<file path="src/rtl/adc_conv_sched_pkg.sv">
// Shared definitions for the ADC conversion scheduler: widths, state encoding and
// the offset-correction helper.
package adc_conv_sched_pkg;

  localparam int unsigned ADC_W        = 10;
  localparam int unsigned OFS_W        = 11;
  localparam int unsigned MIDSCALE_DEF = 512;
  localparam int unsigned N_REQ        = 2;

  localparam logic [2:0] StIdle      = 3'd0;
  localparam logic [2:0] StCalStart  = 3'd1;
  localparam logic [2:0] StCalWait   = 3'd2;
  localparam logic [2:0] StArb       = 3'd3;
  localparam logic [2:0] StConvStart = 3'd4;
  localparam logic [2:0] StConvWait  = 3'd5;
  localparam logic [2:0] StResp      = 3'd6;

  // raw - ofs evaluated in 13 bits so neither end can wrap, then clamped to the code range.
  function automatic logic [ADC_W-1:0] correct_code(input logic [ADC_W-1:0] raw,
                                                    input logic [OFS_W-1:0] ofs);
    logic [OFS_W+1:0] diff;
    diff = {3'b000, raw} - {{2{ofs[OFS_W-1]}}, ofs};
    if (diff[OFS_W+1]) begin
      return '0;
    end else if (diff[OFS_W:ADC_W] != '0) begin
      return '1;
    end else begin
      return diff[ADC_W-1:0];
    end
  endfunction

endpackage

</file>
<file path="src/rtl/adc_conv_sched_if.sv">
// Requester and ADC-side signals of the conversion scheduler; master is the scheduler.
interface adc_conv_sched_if;
  import adc_conv_sched_pkg::*;

  logic [N_REQ-1:0] req;
  logic             cal_req;
  logic             adc_done;
  logic [ADC_W-1:0] adc_result;
  logic             st_conv;
  logic             cal;
  logic [N_REQ-1:0] ack;
  logic [ADC_W-1:0] data;
  logic             err;
  logic [OFS_W-1:0] cal_offset;
  logic             cal_valid;
  logic             busy;

  modport master (
    input  req, cal_req, adc_done, adc_result,
    output st_conv, cal, ack, data, err, cal_offset, cal_valid, busy
  );

  modport slave (
    output req, cal_req, adc_done, adc_result,
    input  st_conv, cal, ack, data, err, cal_offset, cal_valid, busy
  );

endinterface

</file>
<file path="src/rtl/adc_done_sync.sv">
// Two-flop synchronizer for the ADC done flag plus rising-edge detector.
module adc_done_sync (
  input  logic clk,
  input  logic rst,
  input  logic adc_done,
  output logic done_evt
);

  logic [2:0] sync_q;

  always_ff @(posedge clk or posedge rst) begin
    if (rst) begin
      sync_q <= '0;
    end else begin
      sync_q <= {sync_q[1:0], adc_done};
    end
  end

  // sync_q[2] only remembers the previous synchronized level for edge detection.
  assign done_evt = sync_q[1] & ~sync_q[2];

endmodule

</file>
<file path="src/rtl/adc_conv_sched.sv">
// Schedules conversions for two requesters on one ADC, with periodic and on-demand
// offset calibration and a per-conversion timeout.
module adc_conv_sched
  import adc_conv_sched_pkg::*;
#(
  parameter int unsigned CAL_PERIOD = 64,
  parameter int unsigned TIMEOUT    = 63,
  parameter int unsigned MIDSCALE   = MIDSCALE_DEF
) (
  input logic             clk,
  input logic             rst,
  adc_conv_sched_if.master bus
);

  localparam int unsigned TO_W  = $clog2(TIMEOUT + 1);
  localparam int unsigned CNT_W = $clog2(CAL_PERIOD + 1);
  localparam logic [TO_W-1:0]  TO_MAX   = TO_W'(TIMEOUT);
  localparam logic [CNT_W-1:0] CNT_MAX  = CNT_W'(CAL_PERIOD);
  localparam logic [OFS_W-1:0] MID_CODE = OFS_W'(MIDSCALE);

  logic [2:0]       state_q, state_d;
  logic [TO_W-1:0]  to_cnt_q, to_cnt_d;
  logic [CNT_W-1:0] conv_cnt_q, conv_cnt_d;
  logic             cal_pend_q, cal_pend_d;
  logic             boot_q, boot_d;
  logic             last_q, last_d;
  logic             grant_q, grant_d;
  logic [ADC_W-1:0] data_q, data_d;
  logic             err_q, err_d;
  logic [OFS_W-1:0] ofs_q, ofs_d;
  logic             cal_valid_q, cal_valid_d;
  logic             done_evt;
  logic             timeout;
  logic             gnt;

  adc_done_sync u_done_sync (
    .clk      (clk),
    .rst      (rst),
    .adc_done (bus.adc_done),
    .done_evt (done_evt)
  );

  assign timeout = (to_cnt_q == TO_MAX);

  // With both requesting, alternate away from the last grant; otherwise serve whoever asks.
  always_comb begin
    gnt = 1'b0;
    if (&bus.req) begin
      gnt = ~last_q;
    end else if (bus.req[1]) begin
      gnt = 1'b1;
    end
  end

  always_comb begin
    state_d     = state_q;
    to_cnt_d    = to_cnt_q;
    conv_cnt_d  = conv_cnt_q;
    boot_d      = boot_q;
    last_d      = last_q;
    grant_d     = grant_q;
    data_d      = data_q;
    err_d       = err_q;
    ofs_d       = ofs_q;
    cal_valid_d = cal_valid_q;

    unique case (state_q)
      StIdle: begin
        if (boot_q || cal_pend_q || (conv_cnt_q == CNT_MAX)) begin
          state_d = StCalStart;
          boot_d  = 1'b0;
        end else if (|bus.req) begin
          state_d = StArb;
        end
      end
      StCalStart: begin
        to_cnt_d = '0;
        state_d  = StCalWait;
      end
      StCalWait: begin
        if (done_evt) begin
          ofs_d       = {1'b0, bus.adc_result} - MID_CODE;
          cal_valid_d = 1'b1;
          conv_cnt_d  = '0;
          state_d     = StIdle;
        end else if (timeout) begin
          ofs_d       = '0;
          cal_valid_d = 1'b0;
          state_d     = StIdle;
        end else begin
          to_cnt_d = to_cnt_q + 1'b1;
        end
      end
      StArb: begin
        if (|bus.req) begin
          grant_d = gnt;
          last_d  = gnt;
          state_d = StConvStart;
        end else begin
          state_d = StIdle;
        end
      end
      StConvStart: begin
        to_cnt_d = '0;
        state_d  = StConvWait;
      end
      StConvWait: begin
        if (done_evt) begin
          data_d  = correct_code(bus.adc_result, ofs_q);
          err_d   = 1'b0;
          state_d = StResp;
        end else if (timeout) begin
          data_d  = '0;
          err_d   = 1'b1;
          state_d = StResp;
        end else begin
          to_cnt_d = to_cnt_q + 1'b1;
        end
      end
      StResp: begin
        if (conv_cnt_q != CNT_MAX) begin
          conv_cnt_d = conv_cnt_q + 1'b1;
        end
        state_d = StIdle;
      end
      default: state_d = StIdle;
    endcase
  end

  // Entering CAL_START satisfies any outstanding request, including one arriving that cycle.
  always_comb begin
    cal_pend_d = cal_pend_q | bus.cal_req;
    if ((state_q == StIdle) && (state_d == StCalStart)) begin
      cal_pend_d = 1'b0;
    end
  end

  always_ff @(posedge clk or posedge rst) begin
    if (rst) begin
      state_q     <= StIdle;
      to_cnt_q    <= '0;
      conv_cnt_q  <= '0;
      cal_pend_q  <= 1'b0;
      boot_q      <= 1'b1;
      last_q      <= 1'b1;
      grant_q     <= 1'b0;
      data_q      <= '0;
      err_q       <= 1'b0;
      ofs_q       <= '0;
      cal_valid_q <= 1'b0;
    end else begin
      state_q     <= state_d;
      to_cnt_q    <= to_cnt_d;
      conv_cnt_q  <= conv_cnt_d;
      cal_pend_q  <= cal_pend_d;
      boot_q      <= boot_d;
      last_q      <= last_d;
      grant_q     <= grant_d;
      data_q      <= data_d;
      err_q       <= err_d;
      ofs_q       <= ofs_d;
      cal_valid_q <= cal_valid_d;
    end
  end

  assign bus.st_conv    = (state_q == StCalStart) || (state_q == StConvStart);
  assign bus.cal        = (state_q == StCalStart) || (state_q == StCalWait);
  assign bus.ack        = (state_q == StResp) ? (grant_q ? 2'b10 : 2'b01) : 2'b00;
  assign bus.data       = data_q;
  assign bus.err        = err_q;
  assign bus.cal_offset = ofs_q;
  assign bus.cal_valid  = cal_valid_q;
  assign bus.busy       = (state_q != StIdle);

endmodule

</file>
<file path="src/flat_wrapper.sv">
// flat-port wrapper written by rule: the top's interface ports become plain ports
module adc_conv_sched_flat import adc_conv_sched_pkg::*;
#(
  parameter int unsigned CAL_PERIOD = 64,
  parameter int unsigned TIMEOUT    = 63,
  parameter int unsigned MIDSCALE   = MIDSCALE_DEF
)
  (clk, rst, bus_req, bus_cal_req, bus_adc_done, bus_adc_result, bus_st_conv, bus_cal, bus_ack, bus_data, bus_err, bus_cal_offset, bus_cal_valid, bus_busy);
  adc_conv_sched_if bus_i ();
  input logic clk;
  input logic rst;
  input wire logic [$bits(bus_i.req)-1:0] bus_req;
  input wire logic [$bits(bus_i.cal_req)-1:0] bus_cal_req;
  input wire logic [$bits(bus_i.adc_done)-1:0] bus_adc_done;
  input wire logic [$bits(bus_i.adc_result)-1:0] bus_adc_result;
  output wire logic [$bits(bus_i.st_conv)-1:0] bus_st_conv;
  output wire logic [$bits(bus_i.cal)-1:0] bus_cal;
  output wire logic [$bits(bus_i.ack)-1:0] bus_ack;
  output wire logic [$bits(bus_i.data)-1:0] bus_data;
  output wire logic [$bits(bus_i.err)-1:0] bus_err;
  output wire logic [$bits(bus_i.cal_offset)-1:0] bus_cal_offset;
  output wire logic [$bits(bus_i.cal_valid)-1:0] bus_cal_valid;
  output wire logic [$bits(bus_i.busy)-1:0] bus_busy;
  assign bus_i.req = bus_req;
  assign bus_i.cal_req = bus_cal_req;
  assign bus_i.adc_done = bus_adc_done;
  assign bus_i.adc_result = bus_adc_result;
  assign bus_st_conv = bus_i.st_conv;
  assign bus_cal = bus_i.cal;
  assign bus_ack = bus_i.ack;
  assign bus_data = bus_i.data;
  assign bus_err = bus_i.err;
  assign bus_cal_offset = bus_i.cal_offset;
  assign bus_cal_valid = bus_i.cal_valid;
  assign bus_busy = bus_i.busy;
  adc_conv_sched #(.CAL_PERIOD(CAL_PERIOD), .TIMEOUT(TIMEOUT), .MIDSCALE(MIDSCALE)) u_core (.clk(clk), .rst(rst), .bus(bus_i));
endmodule
</file>
<file path="config.mk">
export PLATFORM = ihp-sg13g2
export DESIGN_NAME = adc_conv_sched_flat
export DESIGN_NICKNAME = d
export VERILOG_FILES = /design/src/rtl/adc_conv_sched_pkg.sv /design/src/rtl/adc_conv_sched_if.sv /design/src/rtl/adc_done_sync.sv /design/src/rtl/adc_conv_sched.sv /design/src/flat_wrapper.sv
export SDC_FILE = /design/constraint.sdc
export NUM_CORES = 1
export LEC_CHECK = 0
export ABC_AREA = 1
export BUFFER_PORTS_ARGS = -buffer_cell sg13g2_buf_2
export CAP_MARGIN = 40
export CORE_ASPECT_RATIO = 1.25
export CORE_MARGIN = 24
export CORE_UTILIZATION = 56
export CTS_CLUSTER_DIAMETER = 120
export DETAILED_ROUTE_END_ITERATION = 6
export GPL_TIMING_DRIVEN = 0
export HOLD_SLACK_MARGIN = 0.03
export PLACE_DENSITY = 0.79
export REMOVE_ABC_BUFFERS = 1
export SLEW_MARGIN = 20
export SYNTH_ARGS = -nofsm -noshare
export SYNTH_HDL_FRONTEND = slang
export SYNTH_HIERARCHICAL = 1
export SYNTH_SLANG_ARGS = --single-unit
</file>
<file path="constraint.sdc">
create_clock -name clk -period 1.5 [get_ports clk]
set_input_delay 0.225 -clock clk [delete_from_list [all_inputs] [get_ports clk]]
set_output_delay 0.225 -clock clk [all_outputs]
set_load 0.01 [all_outputs]
</file>
After elaboration in Yosys (flattened, before gate mapping)

Cells that the tools add are included.

Output and inout bits: 28
Register bits after elaboration: 46
Logic and storage cells: 84
Input bits: 16

Reductions and logical operators: 21
Equality and inequality tests: 14
Add/subtract/negate cells: 4
Multiplexer cells: 29
Bitwise logic cells: 4

Operators by type and width:

| operator               | number |
|---|---|
| $mux 10                | 4 |
| $mux 11                | 2 |
| $mux 3                 | 7 |
| $pmux 3 s6             | 1 |
| $mux 7                 | 2 |
| $pmux 7 s2             | 1 |
| $mux 6                 | 2 |
| $pmux 6 s2             | 1 |
| $sub 11x11->12         | 1 |
| $sub 10x10->11 const B | 1 |
| $reduce_and 2->1       | 5 |
| $eq 3x3->1 const B     | 3 |
| $reduce_bool 2->1      | 4 |
| $add 7x1->7 const B    | 1 |
| $eq 7x7->1 const B     | 1 |
| $mux 1                 | 7 |
| $ne 7x7->1 const B     | 1 |
| $add 6x1->6 const B    | 1 |
| $eq 3x1->1 const B     | 2 |
| $eq 3x2->1 const B     | 2 |
| $eq 6x6->1 const B     | 1 |
| $reduce_and 3->1       | 2 |
| $reduce_or 2->1        | 3 |
| $logic_or 1x1->1       | 4 |
| 9 further kinds        | 13 |

Depth between registers and ports, before layout

Gate-level depths: netlist of the first run.

Depth after elaboration: 7
Depth in mapped cells: 17

Hierarchy

Netlist of the first run, hierarchy kept.

Modules (own cells, without submodules):

| module         | cells each | area an instance (um^2) | times used |
|---|---|---|---|
| adc_conv_sched | 303        | 4153.0                  | 1 |
| adc_done_sync  | 6          | 170.6                   | 1 |

Least setup slack after synthesis of the first run

No wires, ideal clock.

Path type: register to register
Start point: register u_core.ofs_q[0] (netlist: u_core/bus.cal_offset[0])
End point: register u_core.data_q[3] (netlist: u_core/bus.data[3])
Setup time: 117 ps
Data arrival time: 1211 ps
Buffers on the path: 1
Stages on the path, launching flop included: 17
Slack: 172 ps
Cells stage by stage: dfrbpq_1 -> inv_2 -> nor2_2 -> o21ai_1 -> nand2_1 -> nand2_2 -> nand2_2 -> nand3_1 -> nand3_1 -> nand2_1 -> nand3_1 -> nand2_2 -> nand3b_1 -> buf_4 -> nand2_1 -> nand2_1 -> nand2_1

Longest elaborated chain between the ends: 5

RTL lines:

| what                   | line                     | RTL |
|---|---|---|
| from (decl)            | adc_conv_sched.sv:30     | `logic [OFS_W-1:0] ofs_q, ofs_d;` |
| from (signal assigned) | adc_conv_sched.sv:161    | `ofs_q <= ofs_d;` |
| $sub 11x11->12 (*)     | adc_conv_sched_pkg.sv:22 | `diff = {3'b000, raw} - {{2{ofs[OFS_W-1]}}, ofs};` |
| $reduce_bool 2->1      | adc_conv_sched_pkg.sv:25 | `end else if (diff[OFS_W:ADC_W] != '0) begin` |
| $mux 10                | adc_conv_sched_pkg.sv:25 |  |
| $mux 10 (*)            | adc_conv_sched_pkg.sv:23 | `if (diff[OFS_W+1]) begin` |
| $mux 10 (*)            | adc_conv_sched.sv:108    | `if (done_evt) begin` |
| to (signal assigned)   | adc_conv_sched.sv:159    | `data_q <= data_d;` |
| to (decl)              | adc_conv_sched.sv:28     | `logic [ADC_W-1:0] data_q, data_d;` |

Mark *: on every way between the ends. The rest lies on a longest branch, timed or not.
A chain may end at the register's enable or synchronous reset.

==> impl_results.md, run 1 <==
- I/O Pins: 44
- Largest net degree at the start of global routing: 9
- Total Wirelength: between 8 and 9 mm
- Placed cells: between 300 and 400
- Tap cells: 0
- Max-fanout violation count: 0
- Setup WS pre-CTS: -0.461 ns
- Fin cells: roughly 410
- Final worst-path cycle share: 102%
- Pleak: roughly 160 nW
- Crit Path Max Fanout: 3
- Worst slew pin tran: 0.294 ns
- Clock root buffer: buf_4
- 1st-pass router iterations: 4
- DR vias: between 2,000 and 2,500
- Routed len/inst: 21.0 um
- Setup TNS: -0.104 ns
- Hpwl dp: 6.10 mm
- Arrival @ worst endpoint: ~1.6 ns
- Failing checks: setup timing
- Core area: 0.00739 sq mm
- Die area: 0.0185 sq mm
- Slew HR: 88.3%
- Clk_skew: 0.00345 ns
- Clock slew at reported path FFs: around 0.05 ns
- Synth-to-Final Area Change: 22.1%
- Cts hold-fix bufs: 0
- GRT Resource Usage Total: 6.11%
- Via/cell ratio: 5.55
- Cell area power density: 882 mW/mm^2
- Fin. max-slew vios: 0
- Vias in the first global route: 2,111
- Max VDD drop: 6.12 mV
- Total CTS buffers: 9
- Highest Clock Rate: 0.653 GHz
- Worst-Skew Late Latency: 0.23 ns
- First-pass GRT wire length: 12.5 mm
- CTS max path bufs: 2
- # DRC: 0
- Crit path kind: reg -> reg
- Reg2reg path depth: 18
- Dominant cell type by area after synthesis: dfrbpq_1
- Worst Hold Class: in -> reg
- Setup ws final: -0.0314 ns
- Required time worst endpoint: 1.60 ns
- Cell Area, Synth: 0.00432 sq mm
- Diodes inserted: 0
- Core utilization of the finished layout: a little under three quarters
- Synthesis Warnings: 5
- Share of layout cells above drive strength 1: a little over a fifth
- Tmin final: 1.53 ns
- Chip Width: 127 um
- Syn Inst Count: 309
- H-tree Lvls: 3
- Max Cap Viol: 0
- DRT iter0 DRCs: ~150
- Status: finished with violations
- Overall Power: 4.66 mW
- CP Capture Type: register
- Synth Register Bits: between 40 and 50
- Hold depth: 1
- Post-synth cell types: 24
- Initial Util: slightly below 60%
- Port buffer count: 43
- Area contributors post-synth: dfrbpq_1 (51%), nand2_1 (13%), inv_1 (6.4%)
- TritonCTS clock tree: done
- CTS sink cnt: 45
- Initial antenna violation count: 0
- Final setup fails: 6
- FP Rows: 25
- Post-synth top area share: 51.0%
- Worst hold slack: 0.0793 ns
- Gpl congestion: 0.503
- Fin. Hold Viols: 0
- Die height: 146 um
- Finished Cell Area: 0.00528 sq mm
- Crit start category: register
- Sequential fraction of the synthesis area: 51.0%
- Nets@finish: 422
- Post-synthesis area per instance: 14.0 sq um
- Dpl cell area: about 0.0048 sq mm
- RSZ-0062 raised after global routing: yes
- Overflow after GRT: 0
- Final ANT Viol Nets: 0
==> cells in the mapped netlist <==
cell type	instances
a21o_1	1
and2_1	1
nor2b_1	1
nor2_1	27
a21oi_1	13
buf_4	1
dfrbpq_1	45
inv_2	4
nand3_1	11
inv_1	51
a21oi_2	1
nor4_1	1
nand4_1	5
nand2_2	4
nor3_1	7
xnor2_1	9
a22oi_1	5
o21ai_1	23
nor2_2	2
buf_1	4
nand2_1	77
xor2_1	2
nand3b_1	2
nand2b_1	12
==> area by class of cell <==
cell class,count,area [sq um]
clock buffers,9,131
flip-flops and latches,45,2210
inverters,55,312
fillers,384,2120
multi-input cells,204,1830
repair buffers,91,784
clock inverters,3,16.3
==> logic make-up (layout without fill, tap and decap cells) <==
group,after synthesis,count (layout),synth area share [%]
compound gates,43,43,9.44
buf+inv,60,158,8.10
xor+xnor,11,11,3.69
simple gates,150,150,27.8
flops,45,45,51.0
==> routing by layer <==
| metal | wire [um] | global-route usage (%) |
|---|---|---|
| Metal4 | 402 | 0 |
| Metal3 | 3470 | 9.28 |
| Metal2 | 4660 | 15.9 |
| Metal5 | 0 | 0 |
==> critical path: stages, from the launching register on <==
cell and delay (ns):
dfrbpq_2 0.21, inv_2 0.04, buf_1 0.07, buf_1 0.07, buf_1 0.06, buf_1 0.06
buf_1 0.06, buf_1 0.07, buf_1 0.08, buf_1 0.07, buf_1 0.06, buf_1 0.07
buf_1 0.07, buf_1 0.06, buf_1 0.06, buf_1 0.07, buf_1 0.06, buf_1 0.07
o21ai_1 0.08
==> cells in the final DEF (no fill, tap or decap), drive strengths merged <==
master,netlist,final
buf,5,100
nand2,81,81
inv,55,58
dfrbpq,45,45
nor2,29,29
o21ai,23,23
a21oi,14,14
nand2b,12,12
nand3,11,11
xnor2,9,9
nor3,7,7
a22oi,5,5
nand4,5,5
nand3b,2,2
xor2,2,2
nor2b,1,1
nor4,1,1
and2,1,1
a21o,1,1
==> final timing paths <==
check	from	end	slack [ns]
setup / recovery	u_core/bus.cal_offset[0]	u_core/bus.cal_offset[0]	-0.03
hold / removal	bus_adc_done	u_core/u_done_sync/sync_q[0]	0.08
setup reg to reg	u_core/bus.cal_offset[0]	u_core/bus.cal_offset[0]	-0.03
min in group asynchronous	rst	u_core/u_done_sync/sync_q[0]	0.25
hold reg to reg	u_core/u_done_sync/sync_q[0]	u_core/u_done_sync/sync_q[1]	0.20
max in group asynchronous	rst	u_core/bus.cal_offset[4]	0.72
==> repair_timing <==
item,4_1_cts,5_1_grt
pin swaps,3,6
endpoints found under the setup margin,22,21
hold endpoints to repair,0,0
gates resized for setup,10,20
setup buffers,12,24
==> power by group <==
part           internal, mW  switching, mW
Combinational         0.771          0.990
Sequential             2.23          0.180
Clock                 0.226          0.258
Total                  3.23           1.43
==> state kept, by name, indices dropped and copies added, names as in the netlist <==
signal,cells
u_core/grant_q,1
u_core/bus.err,1
u_core/boot_q,1
u_core/last_q,1
u_core/cal_pend_q,1
u_core/bus.data,10
u_core/bus.cal_offset,10
u_core/to_cnt_q,6
u_core/state_q,3
u_core/bus.cal_valid,1
u_core/conv_cnt_q,7
u_core/u_done_sync/sync_q,3
(Power assumes the default switching activity.)
==> run 2: changes to the inputs <==
Settings changed: ABC_AREA 1 to default, CORE_UTILIZATION 56 to 45, PLACE_DENSITY 0.79 to 0.64.
==> run 2 against run 1 <==
Net effect: the run now ends clean; clock-buffer cell count unchanged; critical endpoint is now u_core/bus.data[7]; critical path depth decreased by 9; combinational power decreased by 7%; critical path type unchanged; clock power increased by 2%; register-to-register slack improved by 0.16 ns; clock skew increased by 0.0018 ns; routed wire length increased by 8.0%; sequential share of layout area decreased by 1.3 points; core utilization decreased by 17 points.
==> impl_results.md, run 2 <==
- Crit path kind: reg -> reg
- Metal4 Use GR: 0%
- CP most frequent cell: o21ai_1
- Final setup fails: 0
- Core utilization of the finished layout: 54.2%
- Ys flop type: dfrbpq_1
- Worst slew pin tran: around 0.26 ns
- Hpwl dp: 7.09 mm
- Overflow after GRT: 0
- H-tree Lvls: 3
- Die height: 163 um
- Arrival @ worst endpoint: ~1.5 ns
- Cell Area, Synth: between 0.004 and 0.005 sq mm
- Routed wire length on Metal3: 3.85 mm
- Fin. Hold Viols: 0
- Pleak: roughly 310 nW
- Area contributors post-synth: dfrbpq_1 (46%), o21ai_1 (7.6%), a21oi_1 (5.5%)
- Via/cell ratio: 6.06
- Crit start category: register
- Crit Path Max Fanout: 8
- CP Capture Type: register
- DRT iter0 DRCs: approximately 210
- Vias in the first global route: 2,384
- TritonCTS clock tree: done
- Area of the multi-input gates: 0.00233 sq mm
- Synth cell count leaders: dfrbpq_1 (45), o21ai_1 (40), a21oi_1 (29), nor2_1 (26), inv_1 (25)
- RSZ-0062 raised after global routing: no
- Dpl cell area: between 0.005 and 0.006 sq mm
- Final ANT Viol Nets: 0
- Port buffer count: 43
- Metal3 GRT Util: 8.90%
- GR Util Metal2: 15.2%
- Clock slew at reported path FFs: 0.04 ns
- Core area: ~0.01 sq mm
- Fin. max-slew vios: 0
- Sw frac: between 30% and 40%
- Syn Inst Count: 318
- Max-fanout violation count: 0
- Synthesis Warnings: 5
- Initial antenna violation count: 0
- Placed cells: roughly 370
- Combinational share of power: 35.9%
- Share of layout cells above drive strength 1: 19.1%
- Total Wirelength: 9.21 mm
- Commonest non-fill, non-tap cell in the layout: buf_2
- Tmin final: 1.37 ns
- Slowest stage delay, CP: 0.21 ns
- Filler Cell Count: 595
- I/O Pins: 44
- # DRC: 0
- Clock share of power: a little over a tenth
- Cell area power density: ~830 mW/mm^2
- FP Rows: 29
- Post-synthesis area per instance: 14.9 sq um
- Max Cap Viol: 0
- Post-synth top area share: 46.5%
- Tap cells: 0
- Largest net degree at the start of global routing: 9
- 1st-pass router iterations: 4
- Clk_skew: between 0.005 and 0.006 ns
- Total CTS buffers: 9
- Int Power: ~3.2 mW
- Required time worst endpoint: 1.61 ns
- Post-synth cell types: 31
- Worst-Skew Late Latency: between 0.2 and 0.25 ns
- Net Switching: 1.37 mW
- Slowest-stage cell, CP: dfrbpq_1
- Register area: around 0.0022 sq mm
- Worst hold slack: 0.0774 ns
- Cells along the critical path: nor2b_2 > a221oi_1 > and4_1 > o21ai_1 > buf_1 > a21oi_2 > buf_4 > a21oi_1 > o21ai_1
- First-pass GRT wire length: 14.8 mm
- Initial Util: 47.2%
- CTS sink cnt: 45
- Most frequent cells in the layout: buf_2 (46), dfrbpq_1 (42), o21ai_1 (40), a21oi_1 (29), inv_1 (28)
- Metal2 wire length: 5.10 mm
- Dominant cell type by area after synthesis: dfrbpq_1
- Fin cells: 388
- Setup TNS: 0 ns
- GRT Resource Usage Total: 5.85%
- Gpl congestion: 0.517
- Most frequent cell after synthesis: dfrbpq_1
- Sequential fraction of the synthesis area: 46.5%
- Clock root buffer: buf_4
- Routed len/inst: between 20 and 25 um
- Routed length on Metal4: roughly 260 um
- Nets@finish: about 400
- Highest Clock Rate: 0.727 GHz
- DR vias: 2,352
- Worst Hold Class: in -> reg
- Finished Cell Area: 0.00545 sq mm
- Most Crowded Layer GR: Metal2
- Sequential power share: 53.3%
- Chip Width: 140 um
- Die area: 0.0228 sq mm
- Max VDD drop: approximately 12 mV
- Synth Register Bits: 45
- CTS max path bufs: 2
- Status: finished clean
- Slew HR: 89.6%
- Cts hold-fix bufs: 0
- Synth-to-Final Area Change: 14.9%
- Diodes inserted: 0
- Final worst-path cycle share: 91.6%
[run 2: timing repair]
action,4_1_cts,5_1_grt
pin swaps,1,5
setup buffers,1,6
gates resized for setup,9,10
endpoints found under the setup margin,17,18
[run 2: worst paths after layout]
kind                                           endpoint                    startpoint  slack (ns)  cells after the start
setup / recovery                     u_core/bus.data[7]      u_core/bus.cal_offset[0]        0.13                      9
hold / removal             u_core/u_done_sync/sync_q[0]                  bus_adc_done        0.08                      1
setup reg to reg                     u_core/bus.data[7]      u_core/bus.cal_offset[0]        0.13                      9
hold reg to reg            u_core/u_done_sync/sync_q[1]  u_core/u_done_sync/sync_q[0]        0.20                      0
max in group asynchronous            u_core/bus.data[2]                           rst        0.88                      4
min in group asynchronous  u_core/u_done_sync/sync_q[0]                           rst        0.24                      2
[run 2: kinds of logic (layout without fill, tap and decap cells)]
| group | after synthesis | in the layout | share of synthesized area, % |
|---|---|---|---|
| AND/OR/NAND/NOR | 124 | 124 | 23.4 |
| AO/OA/AOI/OAI | 95 | 95 | 19.8 |
| flip-flops | 45 | 45 | 46.5 |
| buffers and inverters | 37 | 107 | 4.90 |
| XOR/XNOR | 14 | 14 | 4.28 |
| multiplexers | 3 | 3 | 1.15 |
[run 2: metal layers]
layer   vias to the layer above  share of wire [%]
Metal1                     1275                  -
Metal2                     1025                 55
Metal3                       52                 42
Metal4                        0                2.8
Metal5                        -                  0
[run 2: critical path, delay by kind of cell (launching register included)]
kind	cells	cell delay, ns
AOI/OAI and AO/OA	5	0.47
and+or+nand+nor	2	0.33
buffers and inverters	2	0.24
DFF	1	0.21
[run 2: through the flow]
step / power, mW / setup WS [ns]
CTS: 4.55 / 0.00423
finish: 4.54 / 0.125
detailed placement: 4.01 / -0.172
global placement: 3.92 / -0.212
global route: 4.87 / 0.00521
floorplan: 3.42 / 0.109
[run 2: power groups by stage]
stage | sequential, mW | clock, mW | combinational, mW
global placement | 2.49 | 0 | 1.44
detailed placement | 2.40 | 0 | 1.61
global route | 2.47 | 0.565 | 1.84
CTS | 2.38 | 0.515 | 1.66
floorplan | 2.48 | 0 | 0.942
finish | 2.42 | 0.494 | 1.63
[run 2: cell type report]
cell class                 instances  area share [%]
sequential                        45            40.5
inverter                          25            2.50
clock inverter                     3           0.300
timing repair buffer              70            11.6
multi-input combinational        236            42.7
clock buffer                       9            2.40
==> run 3: changes to the inputs <==
Settings changed: REMOVE_ABC_BUFFERS 1 to default.
==> run 3 against run 2 <==
Net effect: register-to-register slack worse by 0.02 ns; die area stayed put; via count increased by 3.9%; sequential power about the same; total power decreased by 0.17%; non-clock buffer count rose by 5; first-iteration DRC count is 34% higher; critical path depth shrank 2; worst hold slack improved by 0.0014 ns.
==> impl_results.md, run 3 (synthesis gave the netlist of run 2 again) <==
- 1st-pass router iterations: 4
- Slowest-stage cell, CP: dfrbpq_1
- Die height: 163 um
- Synth-to-Final Area Change: 15.3%
- # DRC: 0
- Clk_skew: 0.00388 ns
- Synth Net Count: 334
- Final setup fails: 0
- DRT iter0 DRCs: roughly 290
- Routed wire length on Metal3: 4.00 mm
- CP Capture Type: register
- Vias in the first global route: 2,355
- Routed length on Metal4: 312 um
- Fin cells: 393
- Initial antenna violation count: 0
- RR Startpoint: u_core/to_cnt_q[0]
- Tap cells: 0
- GRT Resource Usage Total: 5.76%
- CTS max path bufs: 2
- Worst Hold Class: in -> reg
- Crit start category: register
- Crit Path Max Fanout: 8
- Filler Cell Count: 604
- Slowest stage delay, CP: 0.25 ns
- Overflow after GRT: 0
- Max-fanout violation count: 0
- Highest Clock Rate: about 0.72 GHz
- Most frequent cells in the layout: buf_2 (45), dfrbpq_1 (42), o21ai_1 (40), a21oi_1 (29), inv_1 (28)
- Max Cap Viol: 0
- CP most frequent cell: buf_1
- Fin. max-slew vios: 0
- RSZ-0062 raised after global routing: yes
- Port buffer count: 43
- Clock root buffer: buf_4
- Commonest non-fill, non-tap cell in the layout: buf_2
- Register area: around 0.0022 sq mm
- Final worst-path cycle share: 92.7%
- Setup WS pre-CTS: -0.105 ns
- Chip Width: 140 um
- Setup ws final: 0.109 ns
- Routed len/inst: ~23 um
- Fin. Hold Viols: 0
- Slew HR: 88.6%
- Die area: 0.0228 sq mm
- First-pass GRT wire length: 14.6 mm
- Cell area power density: a little over 800 mW/mm^2
- FP Rows: 29
- TritonCTS clock tree: done
- Total CTS buffers: 9
- I/O Pins: 44
- Gpl congestion: 0.520
- Required time worst endpoint: 1.62 ns
- Via/cell ratio: about 6.2
- Area of the multi-input gates: roughly 0.0023 sq mm
- Pleak: 307 nW
- Crit path kind: reg -> reg
- Worst-Skew Late Latency: 0.23 ns
- H-tree Lvls: 3
- CTS sink cnt: 45
- Critical path startpoint: u_core/to_cnt_q[0]
- Metal2 wire length: 4.91 mm
- Arrival @ worst endpoint: 1.51 ns
- Largest net degree at the start of global routing: 9
- Nets@finish: 408
- Hpwl dp: 7.25 mm
- Cts hold-fix bufs: 0
- DR vias: approximately 2,400
- Tmin final: 1.39 ns
- Initial Util: between 40 and 50%
- Worst Min Path Start: bus_adc_done
- Max VDD drop: 5.95 mV
- Final ANT Viol Nets: 0
- Diodes inserted: 0
- Share of layout cells above drive strength 1: roughly 18%
- Core area: 0.0101 sq mm
- Total Wirelength: 9.22 mm
- Clock slew at reported path FFs: 0.05 ns
- Placed cells: between 300 and 400
- Cells along the critical path: and3_1 > a21o_1 > nand3_1 > buf_1 > buf_1 > a22oi_1 > inv_1
- Status: finished clean
- Worst slew pin tran: between 0.2 and 0.3 ns
- Core utilization of the finished layout: 54.5%
## run 3: changes by cell type in the layout (fill, tap and decap cells not counted)
cell,delta
nand2_1,-1
nor2_2,-1
buf_2,-1
buf_4,-1
nor2_1,+1
nand2_2,+1
nor2b_1,+1
and2_2,-1
buf_1,+7
nor2b_2,-1
and2_1,+1
## run 3: final cells by class
class	count	share of cell area, %
timing repair buffer	64	10.4
clock buffer	9	2.39
multi-input combinational	236	42.4
buffer	11	1.62
sequential	45	40.4
inverter	25	2.49
clock inverter	3	0.298
## run 3: final timing paths
| path | cells past startpoint | slack (ns) | end |
|---|---|---|---|
| worst max-delay path | 7 | 0.11 | u_core/bus.cal_offset[4] |
| worst min-delay path | 1 | 0.08 | u_core/u_done_sync/sync_q[0] |
| worst max register to register | 7 | 0.11 | u_core/bus.cal_offset[4] |
| worst min register to register | 0 | 0.20 | u_core/u_done_sync/sync_q[1] |
| max in group asynchronous | 4 | 0.80 | u_core/bus.data[0] |
| min in group asynchronous | 2 | 0.24 | u_core/u_done_sync/sync_q[2] |
## run 3: critical path, delay by kind of cell, from the launching register on
kind | cells | cell delay (ns)
AND/OR/NAND/NOR | 2 | 0.36
buffers and inverters | 3 | 0.35
AO/OA/AOI/OAI | 2 | 0.32
flip-flops | 1 | 0.25
## run 3: what timing repair did
| action | CTS | global route |
|---|---|---|
| resized for setup | 0 | 12 |
| setup buffers | 3 | 1 |
| pin swaps | 1 | 1 |
| endpoints found under the setup margin | 8 | 11 |
## run 3: routing by layer
metal / share of wire (%) / global-route usage, %
Metal2: 53 / 15.4
Metal3: 43 / 8.45
Metal4: 3.4 / 0
Metal5: 0 / 0
## run 3: metrics by stage
stage / total power [mW] / instance area, sq um / hold slack [ns] / TNS, ns
4_1_cts: 4.55 / 5430 / 0.0606 / 0
6_report: 4.53 / 5470 / 0.0788 / 0
5_1_grt: 4.85 / 5470 / 0.0409 / -0.0139
2_1_floorplan: 3.46 / 4740 / 0.184 / 0
3_5_place_dp: 4.04 / 5260 / 0.190 / -0.802
3_3_place_gp: 3.98 / 5130 / 0.186 / -2.59
## run 3: report_power, final
group          switching [mW]  internal, mW
clock                   0.269         0.227
combinational           0.871         0.752
sequential              0.238          2.18
total                    1.38          3.16
